## src/rtl/mic1_pkg.sv

```systemverilog
// Shared definitions for the MIC-1 microsequencer: MIR field layout, ALU codes,
// sequencer states and a decode helper.
package mic1_pkg;

  localparam logic [8:0] HALT_ADDR = 9'h1FF;

  localparam int NA_LSB   = 27;
  localparam int JMPC_BIT = 26;
  localparam int JAMN_BIT = 25;
  localparam int JAMZ_BIT = 24;
  localparam int ALU_LSB  = 16;
  localparam int C_LSB    = 7;
  localparam int WR_BIT   = 6;
  localparam int RD_BIT   = 5;
  localparam int FE_BIT   = 4;
  localparam int B_LSB    = 0;

  // {SLL8,SRA1,F0,F1,ENA,ENB,INVA,INC}
  localparam logic [7:0] ALU_A        = 8'h18;
  localparam logic [7:0] ALU_B        = 8'h14;
  localparam logic [7:0] ALU_A_PLUS_B = 8'h3C;
  localparam logic [7:0] ALU_B_PLUS_1 = 8'h35;
  localparam logic [7:0] ALU_B_MINUS_A = 8'h3F;
  localparam logic [7:0] ALU_A_AND_B  = 8'h0C;
  localparam logic [7:0] ALU_ZERO     = 8'h10;

  typedef enum logic [2:0] {
    S_FETCH, S_LATCH, S_EXEC, S_MEM_WAIT, S_NEXT, S_HALT
  } state_t;

  typedef struct packed {
    logic [8:0] next_addr;
    logic       jmpc;
    logic       jamn;
    logic       jamz;
    logic [7:0] alu;
    logic [8:0] c;
    logic       wr;
    logic       rd;
    logic       fe;
    logic [3:0] b;
  } mir_t;

  function automatic mir_t mir_decode(logic [35:0] w);
    mir_t d;
    d.next_addr = w[NA_LSB +: 9];
    d.jmpc      = w[JMPC_BIT];
    d.jamn      = w[JAMN_BIT];
    d.jamz      = w[JAMZ_BIT];
    d.alu       = w[ALU_LSB +: 8];
    d.c         = w[C_LSB +: 9];
    d.wr        = w[WR_BIT];
    d.rd        = w[RD_BIT];
    d.fe        = w[FE_BIT];
    d.b         = w[B_LSB +: 4];
    return d;
  endfunction

endpackage

```

## src/rtl/mic1_next_addr.sv

```systemverilog
// Next-MPC logic: NEXT_ADDRESS with the JAM conditions ORed in. Pure OR, no carry.
module mic1_next_addr (
  input  logic [8:0] next_addr,
  input  logic       jmpc,
  input  logic       jamn,
  input  logic       jamz,
  input  logic       n_flag,
  input  logic       z_flag,
  input  logic [7:0] mbr,
  output logic [8:0] next_mpc
);

  logic       hi_jam;
  logic [7:0] lo_or;

  assign hi_jam   = (jamn & n_flag) | (jamz & z_flag);
  assign lo_or    = jmpc ? mbr : 8'h00;
  assign next_mpc = {next_addr[8] | hi_jam, next_addr[7:0] | lo_or};

endmodule

```

## src/rtl/mic1_microsequencer.sv

```systemverilog
// MIC-1 microsequencer: fetch/latch/exec/next loop over a synchronous control
// store, with a memory stall state and a terminal halt.
module mic1_microsequencer #(
  parameter int         ADDR_W    = 9,
  parameter int         WORD_W    = 36,
  parameter logic [8:0] HALT_ADDR = mic1_pkg::HALT_ADDR
) (
  input  logic              clk,
  input  logic              reset,
  output logic [ADDR_W-1:0] cs_addr,
  input  logic [WORD_W-1:0] cs_data,
  input  logic              N,
  input  logic              Z,
  input  logic [7:0]        mbr,
  input  logic              mem_done,
  output logic [7:0]        alu_select,
  output logic [8:0]        c_en,
  output logic [3:0]        b_sel,
  output logic              mem_write,
  output logic              mem_read,
  output logic              mem_fetch,
  output logic              n_flag,
  output logic              z_flag,
  output logic              halted
);
  import mic1_pkg::*;

  state_t            state, state_n;
  logic [ADDR_W-1:0] mpc;
  logic [WORD_W-1:0] mir;
  mir_t              f;
  logic [8:0]        next_mpc;
  logic              exec;
  logic              halt_hit;

  assign f = mir_decode(mir);

  mic1_next_addr u_next_addr (
    .next_addr (f.next_addr),
    .jmpc      (f.jmpc),
    .jamn      (f.jamn),
    .jamz      (f.jamz),
    .n_flag    (n_flag),
    .z_flag    (z_flag),
    .mbr       (mbr),
    .next_mpc  (next_mpc)
  );

  // Halt only on the literal halt address with no jump modifiers at all.
  assign halt_hit = (f.next_addr == HALT_ADDR) && !(f.jmpc || f.jamn || f.jamz);

  always_ff @(posedge clk or posedge reset) begin
    if (reset) state <= S_FETCH;
    else       state <= state_n;
  end

  always_comb begin
    state_n = state;
    unique case (state)
      S_FETCH:    state_n = S_LATCH;
      S_LATCH:    state_n = S_EXEC;
      S_EXEC:     state_n = (f.wr || f.rd || f.fe) ? S_MEM_WAIT : S_NEXT;
      S_MEM_WAIT: if (mem_done) state_n = S_NEXT;
      S_NEXT:     state_n = halt_hit ? S_HALT : S_FETCH;
      S_HALT:     state_n = S_HALT;
      default:    state_n = S_FETCH;
    endcase
  end

  always_ff @(posedge clk or posedge reset) begin
    if (reset) begin
      mpc    <= '0;
      mir    <= '0;
      n_flag <= 1'b0;
      z_flag <= 1'b0;
    end else begin
      if (state == S_LATCH) mir <= cs_data;
      if (state == S_EXEC) begin
        n_flag <= N;
        z_flag <= Z;
      end
      if (state == S_NEXT) mpc <= next_mpc;
    end
  end

  assign exec       = (state == S_EXEC);
  assign cs_addr    = mpc;
  assign alu_select = f.alu;
  assign b_sel      = f.b;
  assign c_en       = exec ? f.c : 9'h000;
  assign mem_write  = exec & f.wr;
  assign mem_read   = exec & f.rd;
  assign mem_fetch  = exec & f.fe;
  assign halted     = (state == S_HALT);

endmodule
```

## config.mk

```make
export PLATFORM = ihp-sg13g2
export DESIGN_NAME = mic1_microsequencer
export DESIGN_NICKNAME = d
export VERILOG_FILES = /design/src/rtl/mic1_pkg.sv /design/src/rtl/mic1_next_addr.sv /design/src/rtl/mic1_microsequencer.sv
export SDC_FILE = /design/constraint.sdc
export NUM_CORES = 1
export LEC_CHECK = 0
export CORE_MARGIN = 25
export CORE_UTILIZATION = 50
export CTS_CLUSTER_DIAMETER = 200
export DETAILED_ROUTE_END_ITERATION = 7
export DONT_BUFFER_PORTS = 1
export PLACE_DENSITY = 0.64
export REMOVE_ABC_BUFFERS = 1
export SLEW_MARGIN = 20
export SYNTH_ARGS = -nofsm -noshare
export SYNTH_HDL_FRONTEND = slang
export SYNTH_SLANG_ARGS = --single-unit
```

## constraint.sdc

```tcl
create_clock -name clk -period 1.4 [get_ports clk]
set_input_delay 0.21 -clock clk [delete_from_list [all_inputs] [get_ports clk]]
set_output_delay 0.21 -clock clk [all_outputs]
set_load 0.005 [all_outputs]
```

Word level (Yosys, flattened, before mapping)

Index checks and enable logic that the tools add are counted.

Flip-flop bits (word level): 50
Latch bits: 0
RAM bits: 0
Memory bits (read-only): 0
Word-level logic and storage cells: 33
Memories kept: 0

Add/sub/neg operators: 0
$mul: 0
Div/mod/pow operators: 0
$lt $le $gt $ge: 0
Equal/unequal tests: 7
Shifts and indexed selects: 0
Muxes and demuxes: 6
Bitwise gates (word level): 8
Reductions and logical operators: 7

Operator list:

| kind               | count |
|---|---|
| $pmux 3 s6         | 1 |
| $eq 9x9->1 const B | 1 |
| $mux 3             | 3 |
| $mux 9             | 1 |
| $mux 8             | 1 |
| $or 8x8->8         | 1 |
| $eq 3x2->1 const B | 2 |
| $eq 3x3->1 const B | 2 |
| $and 1x1->1        | 5 |
| $logic_or 1x1->1   | 4 |
| $eq 3x1->1 const B | 1 |
| $logic_not 3->1    | 1 |
| $ne 2x2->1 const B | 1 |
| $or 1x1->1         | 2 |
| $logic_and 1x1->1  | 1 |
| $logic_not 1->1    | 1 |

Depth between registers and ports, before layout

Gate-level depths: netlist of the first run.

Word-level depth: 6
Depth in mapped cells: 7

By module

Synthesis of the first run repeated with hierarchy kept, for this count alone.

Cells, all modules: 165
Area, all modules: 4129.4 um^2

Modules (own cells, without submodules):

| module              | instances | cells each | area an instance (um^2) | sequential area each (um^2) |
|---|---|---|---|---|
| mic1_microsequencer | 1         | 155        | 4002.5                  | 2449.4 |
| mic1_next_addr      | 1         | 10         | 127.0                   | 0.0 |

Worst setup path after synthesis of the first run

No wires, ideal clock.

Kind: register to register
Start: register state[0]
End: register mir[26], in the netlist f[26]
Library setup time: 122 ps
Data arrival time: 800 ps
Setup slack: 478 ps
Stages on the path, launching flop included: 7
Period minus slack after synthesis: 922 ps
Path through: dfrbpq_1 buf_8 nor2b_2 and2_2 buf_16 buf_16 mux2_1

Cells in the longest elaborated chain, start to end: 1

RTL lines:

| item                     | line                      | RTL |
|---|---|---|
| start: declaration       | mic1_microsequencer.sv:28 | `state_t state, state_n;` |
| start signal: assignment | mic1_microsequencer.sv:54 | `else state <= state_n;` |
| $eq 3x1->1               | mic1_microsequencer.sv:77 | `if (state == S_LATCH) mir <= cs_data;` |
| end signal: assignment   | mic1_microsequencer.sv:77 |  |
| end: declaration         | mic1_microsequencer.sv:30 | `logic [WORD_W-1:0] mir;` |

Every way passes these cells.
A chain may end at the register's enable or synchronous reset.

Worst setup path after layout of the first run

Start: register state[1]
End: output port c_en[3]

Cells in the longest elaborated chain, start to end: 2

RTL lines:

| item             | line                      | RTL |
|---|---|---|
| $eq 3x2->1       | mic1_microsequencer.sv:86 | `assign exec = (state == S_EXEC);` |
| $mux 9           | mic1_microsequencer.sv:90 | `assign c_en = exec ? f.c : 9'h000;` |
| end: declaration | mic1_microsequencer.sv:17 | `output logic [8:0] c_en,` |

Every way passes these cells.

==> results.toml, run 1 <==
[cts]
hold_buffers = 0
cts.sinks = 50
tritoncts = "built"
insertion_delay_ps = 230
clockBufferDepth = 2
clk_pin_slew_ps = 50
cts-root-buf = "buf_4"
htree_levels = 3
numCtsBuffers = 9

[floorplan]
ios = 85
core_area_sq_mm = 0.00785
num_tap_cells = 0
dieHeight_um = 141
die_area_sq_mm = 0.0198
start_util_pct = 52.4
rows = 23
die_w_um = 141

[placement]
portBuffers = 0
hpwlAfterDp_um = 6440
gp_congestion = 0.546
post_dp_cell_area_sq_mm = 0.00393

[logic_synthesis]
synth-compound-area-share_pct = 5.56
synth_comb_area_leader = "multiplexers"
ys_top_cells_by_area = "dfrbpq_1 (60%), mux2_1 (13%), a21oi_1 (4.4%)"
ys_seq_area_share_pct = 59.6
synth_xor_area_share_pct = 0
synth_warnings = 1
synth-simple-area-share_pct = 9.40
syn_avg_cell_area_sq_um = 23.0
synth_mux_area_share_pct = 16.6
synth.distinct_cells = 26
syn_inst = 179
ys_seq_elements = 50
syn-cell-area_sq_mm = 0.00411
netlist.area_leader.share_pct = 59.6
synth_top_area_cell = "dfrbpq_1"

[timing]
setup_violations = 0
hold_viol_final = 0
fin_setup_tns_ps = 0
fin_crit_sh_pct = 88.8
timing.max_slew.rel_slack_pct = 90.0
period_minus_slack_ps = 1240
drv_slew = 0
rsz0062_at_grt = "false"
tightest_slew_ps = 252
drv_fanout = 0
fin_worst_skew_ps = 3.51
fmax_mhz = 805
holdWs_ps = 77.3

[global_route]
grt-ovfl-total = 0
grt_max_degree = 9
grt_pass1_vias = 1385
grt_pass1_wl_um = 10900
antenna_found_initial = 0
track_usage_pct = 5.33

[critical_path]
critPathKind = "reg2out"
cp.arrival_ps = 1030
start_kind = "flop"
end_kind = "output port"
crit_required_ps = 1190
cp_max_fo = 8

[power_and_ir_drop]
p_leak_uw = 0.255
worst_ir_drop_vdd_mv = 7.17
switching_share_pct = 22.6
p_per_area_mw_per_mm2 = 1210
pwr-share-clk_pct = 11.0
p_switching_uw = 1120
p_comb_share_pct = 23.1
cellInternalPower_uw = 3860
seqPwrFrac_pct = 65.9

[outcome]
status = "completed"

[layout]
drive_gt1_share_pct = 12.3
nets = 240
antenna_cells = 0
final_cell_mix = "dfrbpq_1 (50), mux2_1 (30), a21oi_1 (20)"
final_common_cell = "dfrbpq_1"
syn_to_final_growth_pct = -0.221
design_area_sq_mm = 0.00410

[flow_run]
maxCapViolations = 0

[drt]
ant_nets = 0
wire_per_inst_um = 39.0
drtPass1Iterations = 4
finalWirelength_um = 7610
drtIter0Drc = 67
vias_per_cell = 6.53
route.detailed.drc = 0
vias = 1274

[worst_hold_path]
hold_class = "in2reg"
## power groups by stage
stage / combinational [uW] / sequential, uW / clock, uW
2_1_floorplan: 935 / 3170 / 0
6_report: 1150 / 3280 / 551
3_3_place_gp: 1110 / 3310 / 0
3_5_place_dp: 1150 / 3340 / 0
5_1_grt: 1270 / 3360 / 626
4_1_cts: 1160 / 3310 / 565
## cells by family after synthesis
kind of cell           after synthesis
buffers and inverters               26
and+or+nand+nor                     42
DFF                                 50
muxes                               37
AOI/OAI and AO/OA                   24
## timing repair
item                       CTS  global route
gates resized for setup      0             1
setup endpoints to repair    0             6
hold endpoints to repair     0             0
setup buffers                0             1
## through the flow
stage | utilization [%] | setup slack (ps) | cells | total power (uW)
2_1_floorplan | - | 108 | 159 | 4110
3_3_place_gp | 50.1 | 304 | 179 | 4420
3_5_place_dp | 50.1 | 255 | 179 | 4480
4_1_cts | 52.2 | 21.3 | 194 | 5030
5_1_grt | 52.3 | 79.8 | 195 | 5260
6_report | 52.3 | 157 | 195 | 4980
## flip-flops by register name, indices dropped and copies added, names as in the netlist
| register | cells |
|---|---|
| z_flag | 1 |
| cs_addr | 9 |
| f | 36 |
| n_flag | 1 |
| state | 3 |
## per-layer routing
layer	GRT usage, %	wire length, um	part of all wire [%]	up-vias
Metal5	0	0	0	-
Metal4	0	73	0.96	0
Metal3	8.15	3180	42	19
Metal2	13.8	4360	57	579
Metal1	-	-	-	676
## Yosys cell counts
| master | number |
|---|---|
| mux2_2 | 7 |
| inv_1 | 6 |
| and2_2 | 1 |
| a21oi_1 | 20 |
| nand3b_1 | 2 |
| nand3_1 | 1 |
| buf_2 | 1 |
| nor3_2 | 1 |
| mux2_1 | 30 |
| a221oi_1 | 2 |
| nand2b_1 | 1 |
| buf_8 | 2 |
| or3_1 | 1 |
| nor2_1 | 11 |
| o21ai_1 | 2 |
| nand2_1 | 4 |
| buf_16 | 4 |
| nor3_1 | 3 |
| buf_1 | 13 |
| and3_1 | 1 |
| nor4_1 | 1 |
| and2_1 | 12 |
| nor2b_2 | 1 |
| dfrbpq_1 | 50 |
| nor2_2 | 1 |
| nand4_1 | 1 |
## critical path: stages, from the launching register on
cell and delay (ps):
dfrbpq_1 270, nand2b_1 160, nor2_2 110, buf_2 140, and2_1 130
## worst paths after layout
| kind | startpoint | depth (start not counted) | end | slack, ps |
|---|---|---|---|---|
| worst max-delay path | state[1] | 4 | c_en[3] | 160 |
| worst min-delay path | cs_data[33] | 2 | f[33] | 80 |
| worst max register to register | state[0] | 4 | f[0] | 250 |
| worst min register to register | f[33] | 2 | cs_addr[6] | 320 |
| max in group asynchronous | reset | 3 | f[17] | 800 |
| min in group asynchronous | reset | 1 | f[28] | 210 |
## final cells by class
cell class,count,area [sq um]
clock buffer,9,131
timing repair buffer,21,160
sequential,50,2450
inverter,6,32.7
fill,434,3740
clock inverter,6,32.7
multi-input combinational,103,1300
Power figures use the tool's default switching activity.
==> run 2: changes to the inputs <==
- CORE_ASPECT_RATIO: not set -> 0.75
- CORE_UTILIZATION: 50 -> 61
- PLACE_DENSITY: 0.64 -> 0.77
==> run 2 against run 1 <==
Net effect: register-to-register slack lost 40 ps; highest routed layer unchanged; count of clock-buffer cells in the layout is the same; first-iteration DRC count shrank 39%; total power grew 1.5%; critical endpoint is now c_en[7].
==> results.toml, run 2 (synthesized netlist as in run 1, its figures left out) <==
[outcome]
status = "completed"

[layout]
largest_reg_flops = 36
final_common_cell = "dfrbpq_1"
drive_gt1_share_pct = 14.7
syn_to_final_growth_pct = 0.970
antenna_cells = 0
nets = 242
final_cell_mix = "dfrbpq_1 (50), mux2_1 (30), a21oi_1 (20)"

[critical_path]
r2r_end = "f[20]"
cp_max_fo = 8
crit_required_ps = 1190
cp.arrival_ps = 1080
end_kind = "output port"
critPathLaunch = "state[1]"
rr_worst_depth = 5
start_kind = "flop"
r2r-start = "state[0]"
reg2reg_slack_ps = 210
critPathKind = "reg2out"

[floorplan]
start_util_pct = 64.3
die_area_sq_mm = 0.0175
core_area_sq_mm = 0.00640
num_tap_cells = 0
rows = 18
dieHeight_um = 121
ios = 85
die_w_um = 145

[timing]
drv_fanout = 0
hold_viol_final = 0
fin_worst_skew_ps = 4.33
holdWs_ps = 73.0
worst_slack_ps = 114
fin_setup_tns_ps = 0
rsz0062_at_grt = "false"
setup_violations = 0
timing.max_slew.rel_slack_pct = 91.4
period_minus_slack_ps = 1290
drv_slew = 0
fmax_mhz = 777
fin_crit_sh_pct = 91.9
tightest_slew_ps = 215

[placement]
portBuffers = 0
pre_cts_ws_ps = 201
hpwlAfterDp_um = 6320
gp_congestion = 0.530

[worst_hold_path]
hold_start = "cs_data[33]"
hold_class = "in2reg"
whs_endpoint = "f[33]"
hold_depth = 2

[global_route]
grt_pass1_wl_um = 11400
grt-ovfl-total = 0
antenna_found_initial = 0
track_usage_pct = 6.28
grt_pass1_vias = 1425
grt_max_degree = 9

[drt]
ant_nets = 0
drtPass1Iterations = 4
finalWirelength_um = 7690
route.detailed.drc = 0
vias_per_cell = 6.65
vias = 1310
wire_per_inst_um = 39.1
drtIter0Drc = 41

[flow_run]
maxCapViolations = 0

[cts]
clockBufferDepth = 2
hold_buffers = 0
clk_pin_slew_ps = 50
cts.sinks = 50
insertion_delay_ps = 230
numCtsBuffers = 9
tritoncts = "built"
cts-root-buf = "buf_4"
htree_levels = 3

[power_and_ir_drop]
pwr-share-clk_pct = 10.9
p_switching_uw = 1150
worst_ir_drop_vdd_mv = 6.97
switching_share_pct = 22.8
p_leak_uw = 0.170
cellInternalPower_uw = 3910
seqPwrFrac_pct = 64.8
p_per_area_mw_per_mm2 = 1220
p_comb_share_pct = 24.2
power.total_uw = 5060
==> run 2: changes by cell type in the layout (fill, tap and decap cells not counted) <==
cell   delta
buf_1     -3
buf_2     +2
buf_4     +2
buf_8     +1
==> run 2: layout make-up <==
class | count | area (sq um)
fill | 281 | 2250
clock inverter | 6 | 32.7
timing repair buffer | 23 | 209
clock buffer | 9 | 131
sequential | 50 | 2450
inverter | 6 | 32.7
multi-input combinational | 103 | 1300
==> run 2: metal layers <==
metal   vias to the layer above  global-route usage (%)  wire, um
Metal5                        -                       0         0
Metal4                        0                       0        60
Metal3                       16                    9.70      3340
Metal2                      611                    16.4      4290
Metal1                      683                       -         -
==> run 2: power by group through the flow <==
stage	Combinational (uW)	Clock (uW)	Sequential [uW]
6_report	1230	553	3280
5_1_grt	1350	620	3370
3_3_place_gp	1140	0	3300
4_1_cts	1220	570	3310
3_5_place_dp	1210	0	3330
2_1_floorplan	935	0	3170
==> run 2: worst max-delay path, stage by stage (launching register included) <==
cell	delay, ps
dfrbpq_1	270
nand2b_1	150
nor2_2	140
buf_2	160
and2_1	130
==> run 2: how the worst max path moves through the flow <==
stage                     slack (ps)    endpoint
after floorplan                  110  cs_addr[0]
after global placement           290       f[11]
after detailed placement         200       f[12]
after CTS                         30     c_en[2]
after global routing               9     c_en[2]
final                            110     c_en[7]
==> run 2: stage by stage <==
stage               utilization [%]  instance area (sq um)  instances
CTS                            64.6                   4140        195
finish                         64.9                   4150        197
floorplan                         -                   3780        159
global placement               62.1                   3970        180
global route                   64.9                   4150        197
detailed placement             62.1                   3970        180
==> run 2: what timing repair did <==
item / 4_1_cts / 5_1_grt
setup buffers: 0 / 2
gates resized for setup: 0 / 1
endpoints found under the setup margin: 0 / 8
==> run 3: changes to the inputs <==
- CORE_MARGIN: 25 -> 20
==> run 3 against run 2 <==
Net effect: sequential share of layout area grew 0.65 points; clock skew is essentially flat; count of clock-buffer cells in the layout is the same; non-clock buffer count shrank 1; first-iteration DRC count grew 63%; hold slack gained 3.9 ps; total power shrank 1.4%; routed wire length shrank 7.4%; final cell count shrank 0.51%; die area shrank 15%.
==> results.toml, run 3 (synthesized netlist as in run 1, its figures left out) <==
[layout]
drive_gt1_share_pct = 11.2
final_cell_mix = "dfrbpq_1 (50), mux2_1 (30), a21oi_1 (20), buf_1 (20)"
finish.utilization_pct = 63.8
final_common_cell = "dfrbpq_1"
nets = 241
antenna_cells = 0
largest_reg_flops = 36
syn_to_final_growth_pct = -0.132

[drt]
route.detailed.drc = 0
vias = 1276
vias_per_cell = 6.51
drtIter0Drc = 67
ant_nets = 0
finalWirelength_um = 7130
metal3_length_um = 3300
route.metal4.wl_um = 41
wire_per_inst_um = 36.4
drtPass1Iterations = 4
wl_metal2_um = 3790

[global_route]
grt_pass1_vias = 1406
track_usage_pct = 6.77
grt_pass1_wl_um = 10700
grt_max_degree = 9
antenna_found_initial = 0
grt-ovfl-total = 0

[critical_path]
critPathKind = "reg2out"
endpoint = "c_en[0]"
worst-path-buf-inv = 1
cp_max_fo = 8
max_stage_delay_ps = 270
cp.arrival_ps = 1110
crit_chain = "nand2b_1 -> nor2_2 -> buf_2 -> and2_1"
end_kind = "output port"
critPathTopFamily = "simple AND/OR/NAND/NOR gates"
crit_required_ps = 1190
start_kind = "flop"
worst-path-stages = 4
critPathLaunch = "state[1]"
reg2reg_slack_ps = 200
r2r_end = "f[17]"
cpMaxStageDelayCell = "dfrbpq_1"
r2r-start = "state[0]"
rr_worst_depth = 4

[timing]
worst_slack_ps = 77.0
fin_worst_skew_ps = 4.06
drv_fanout = 0
hold_viol_final = 0
tightest_slew_ps = 246
period_minus_slack_ps = 1320
fmax_mhz = 756
setup_violations = 0
timing.max_slew.rel_slack_pct = 90.2
fin_crit_sh_pct = 94.5
drv_slew = 0

[cts]
insertion_delay_ps = 230
cts-root-buf = "buf_4"
numCtsBuffers = 9
tritoncts = "built"
htree_levels = 3
hold_buffers = 0
clk_pin_slew_ps = 50
cts.sinks = 50
clockBufferDepth = 2

[placement]
pre_cts_ws_ps = 229
hpwlAfterDp_um = 5900
portBuffers = 0
gp_congestion = 0.594

[floorplan]
rows = 18
die_w_um = 135
die_area_sq_mm = 0.0150
start_util_pct = 63.9
dieHeight_um = 111
core_area_sq_mm = 0.00643
ios = 85
num_tap_cells = 0

[power_and_ir_drop]
worst_ir_drop_vdd_mv = 15.3
power.total_uw = 4990
p_per_area_mw_per_mm2 = 1220
p_leak_uw = 0.173

[worst_hold_path]
hold_class = "in2reg"

[flow_run]
maxCapViolations = 0

[outcome]
status = "completed"
## run 3: layout make-up
type                       count  area, sq um
sequential                    50         2450
fill                         292         2330
multi-input combinational    103         1300
timing repair buffer          22          163
clock buffer                   9          131
clock inverter                 6         32.7
inverter                       6         32.7
## run 3: worst reg2reg max path: cells and delay by family, from the launching register on
family        cells  stage delay [ps]
flops             1              280
mux               1              220
simple gates      2              360
buf+inv           1              230
## run 3: how the worst min path moves through the flow
stage,startpoint,to,slack (ps),cells after the start
finish,cs_data[33],f[33],80,2
global route,cs_data[33],f[33],70,2
CTS,cs_data[33],f[33],70,2
detailed placement,f[33],cs_addr[6],300,2
global placement,f[33],cs_addr[6],300,2
floorplan,f[33],cs_addr[6],290,2
## run 3: where the power goes
group	total, uW	switching, uW	internal [uW]
clock network	544	295	250
registers	3280	368	2920
logic	1160	468	695
## run 3: repair_timing
item                                    CTS  global route
setup buffers                             0             0
endpoints found under the hold margin     0             0
resized for setup                         0             1
endpoints found under the setup margin    0             8
## run 3: stage by stage
step	hold WS [ps]	area [sq um]	TNS, ps	instances
final	76.9	4110	0	196
after global routing	66.3	4110	-3.17	196
after CTS	71.9	4110	0	196
after detailed placement	303	3940	0	181
after global placement	299	3940	0	181
after floorplan	287	3780	0	159
## run 3: routing by layer
metal / track usage (%) / vias up / share of wire, %
Metal1: - / 673 / -
Metal2: 16.5 / 592 / 53
Metal3: 11.1 / 11 / 46
Metal4: 0.126 / 0 / 0.58
Metal5: 0 / - / 0
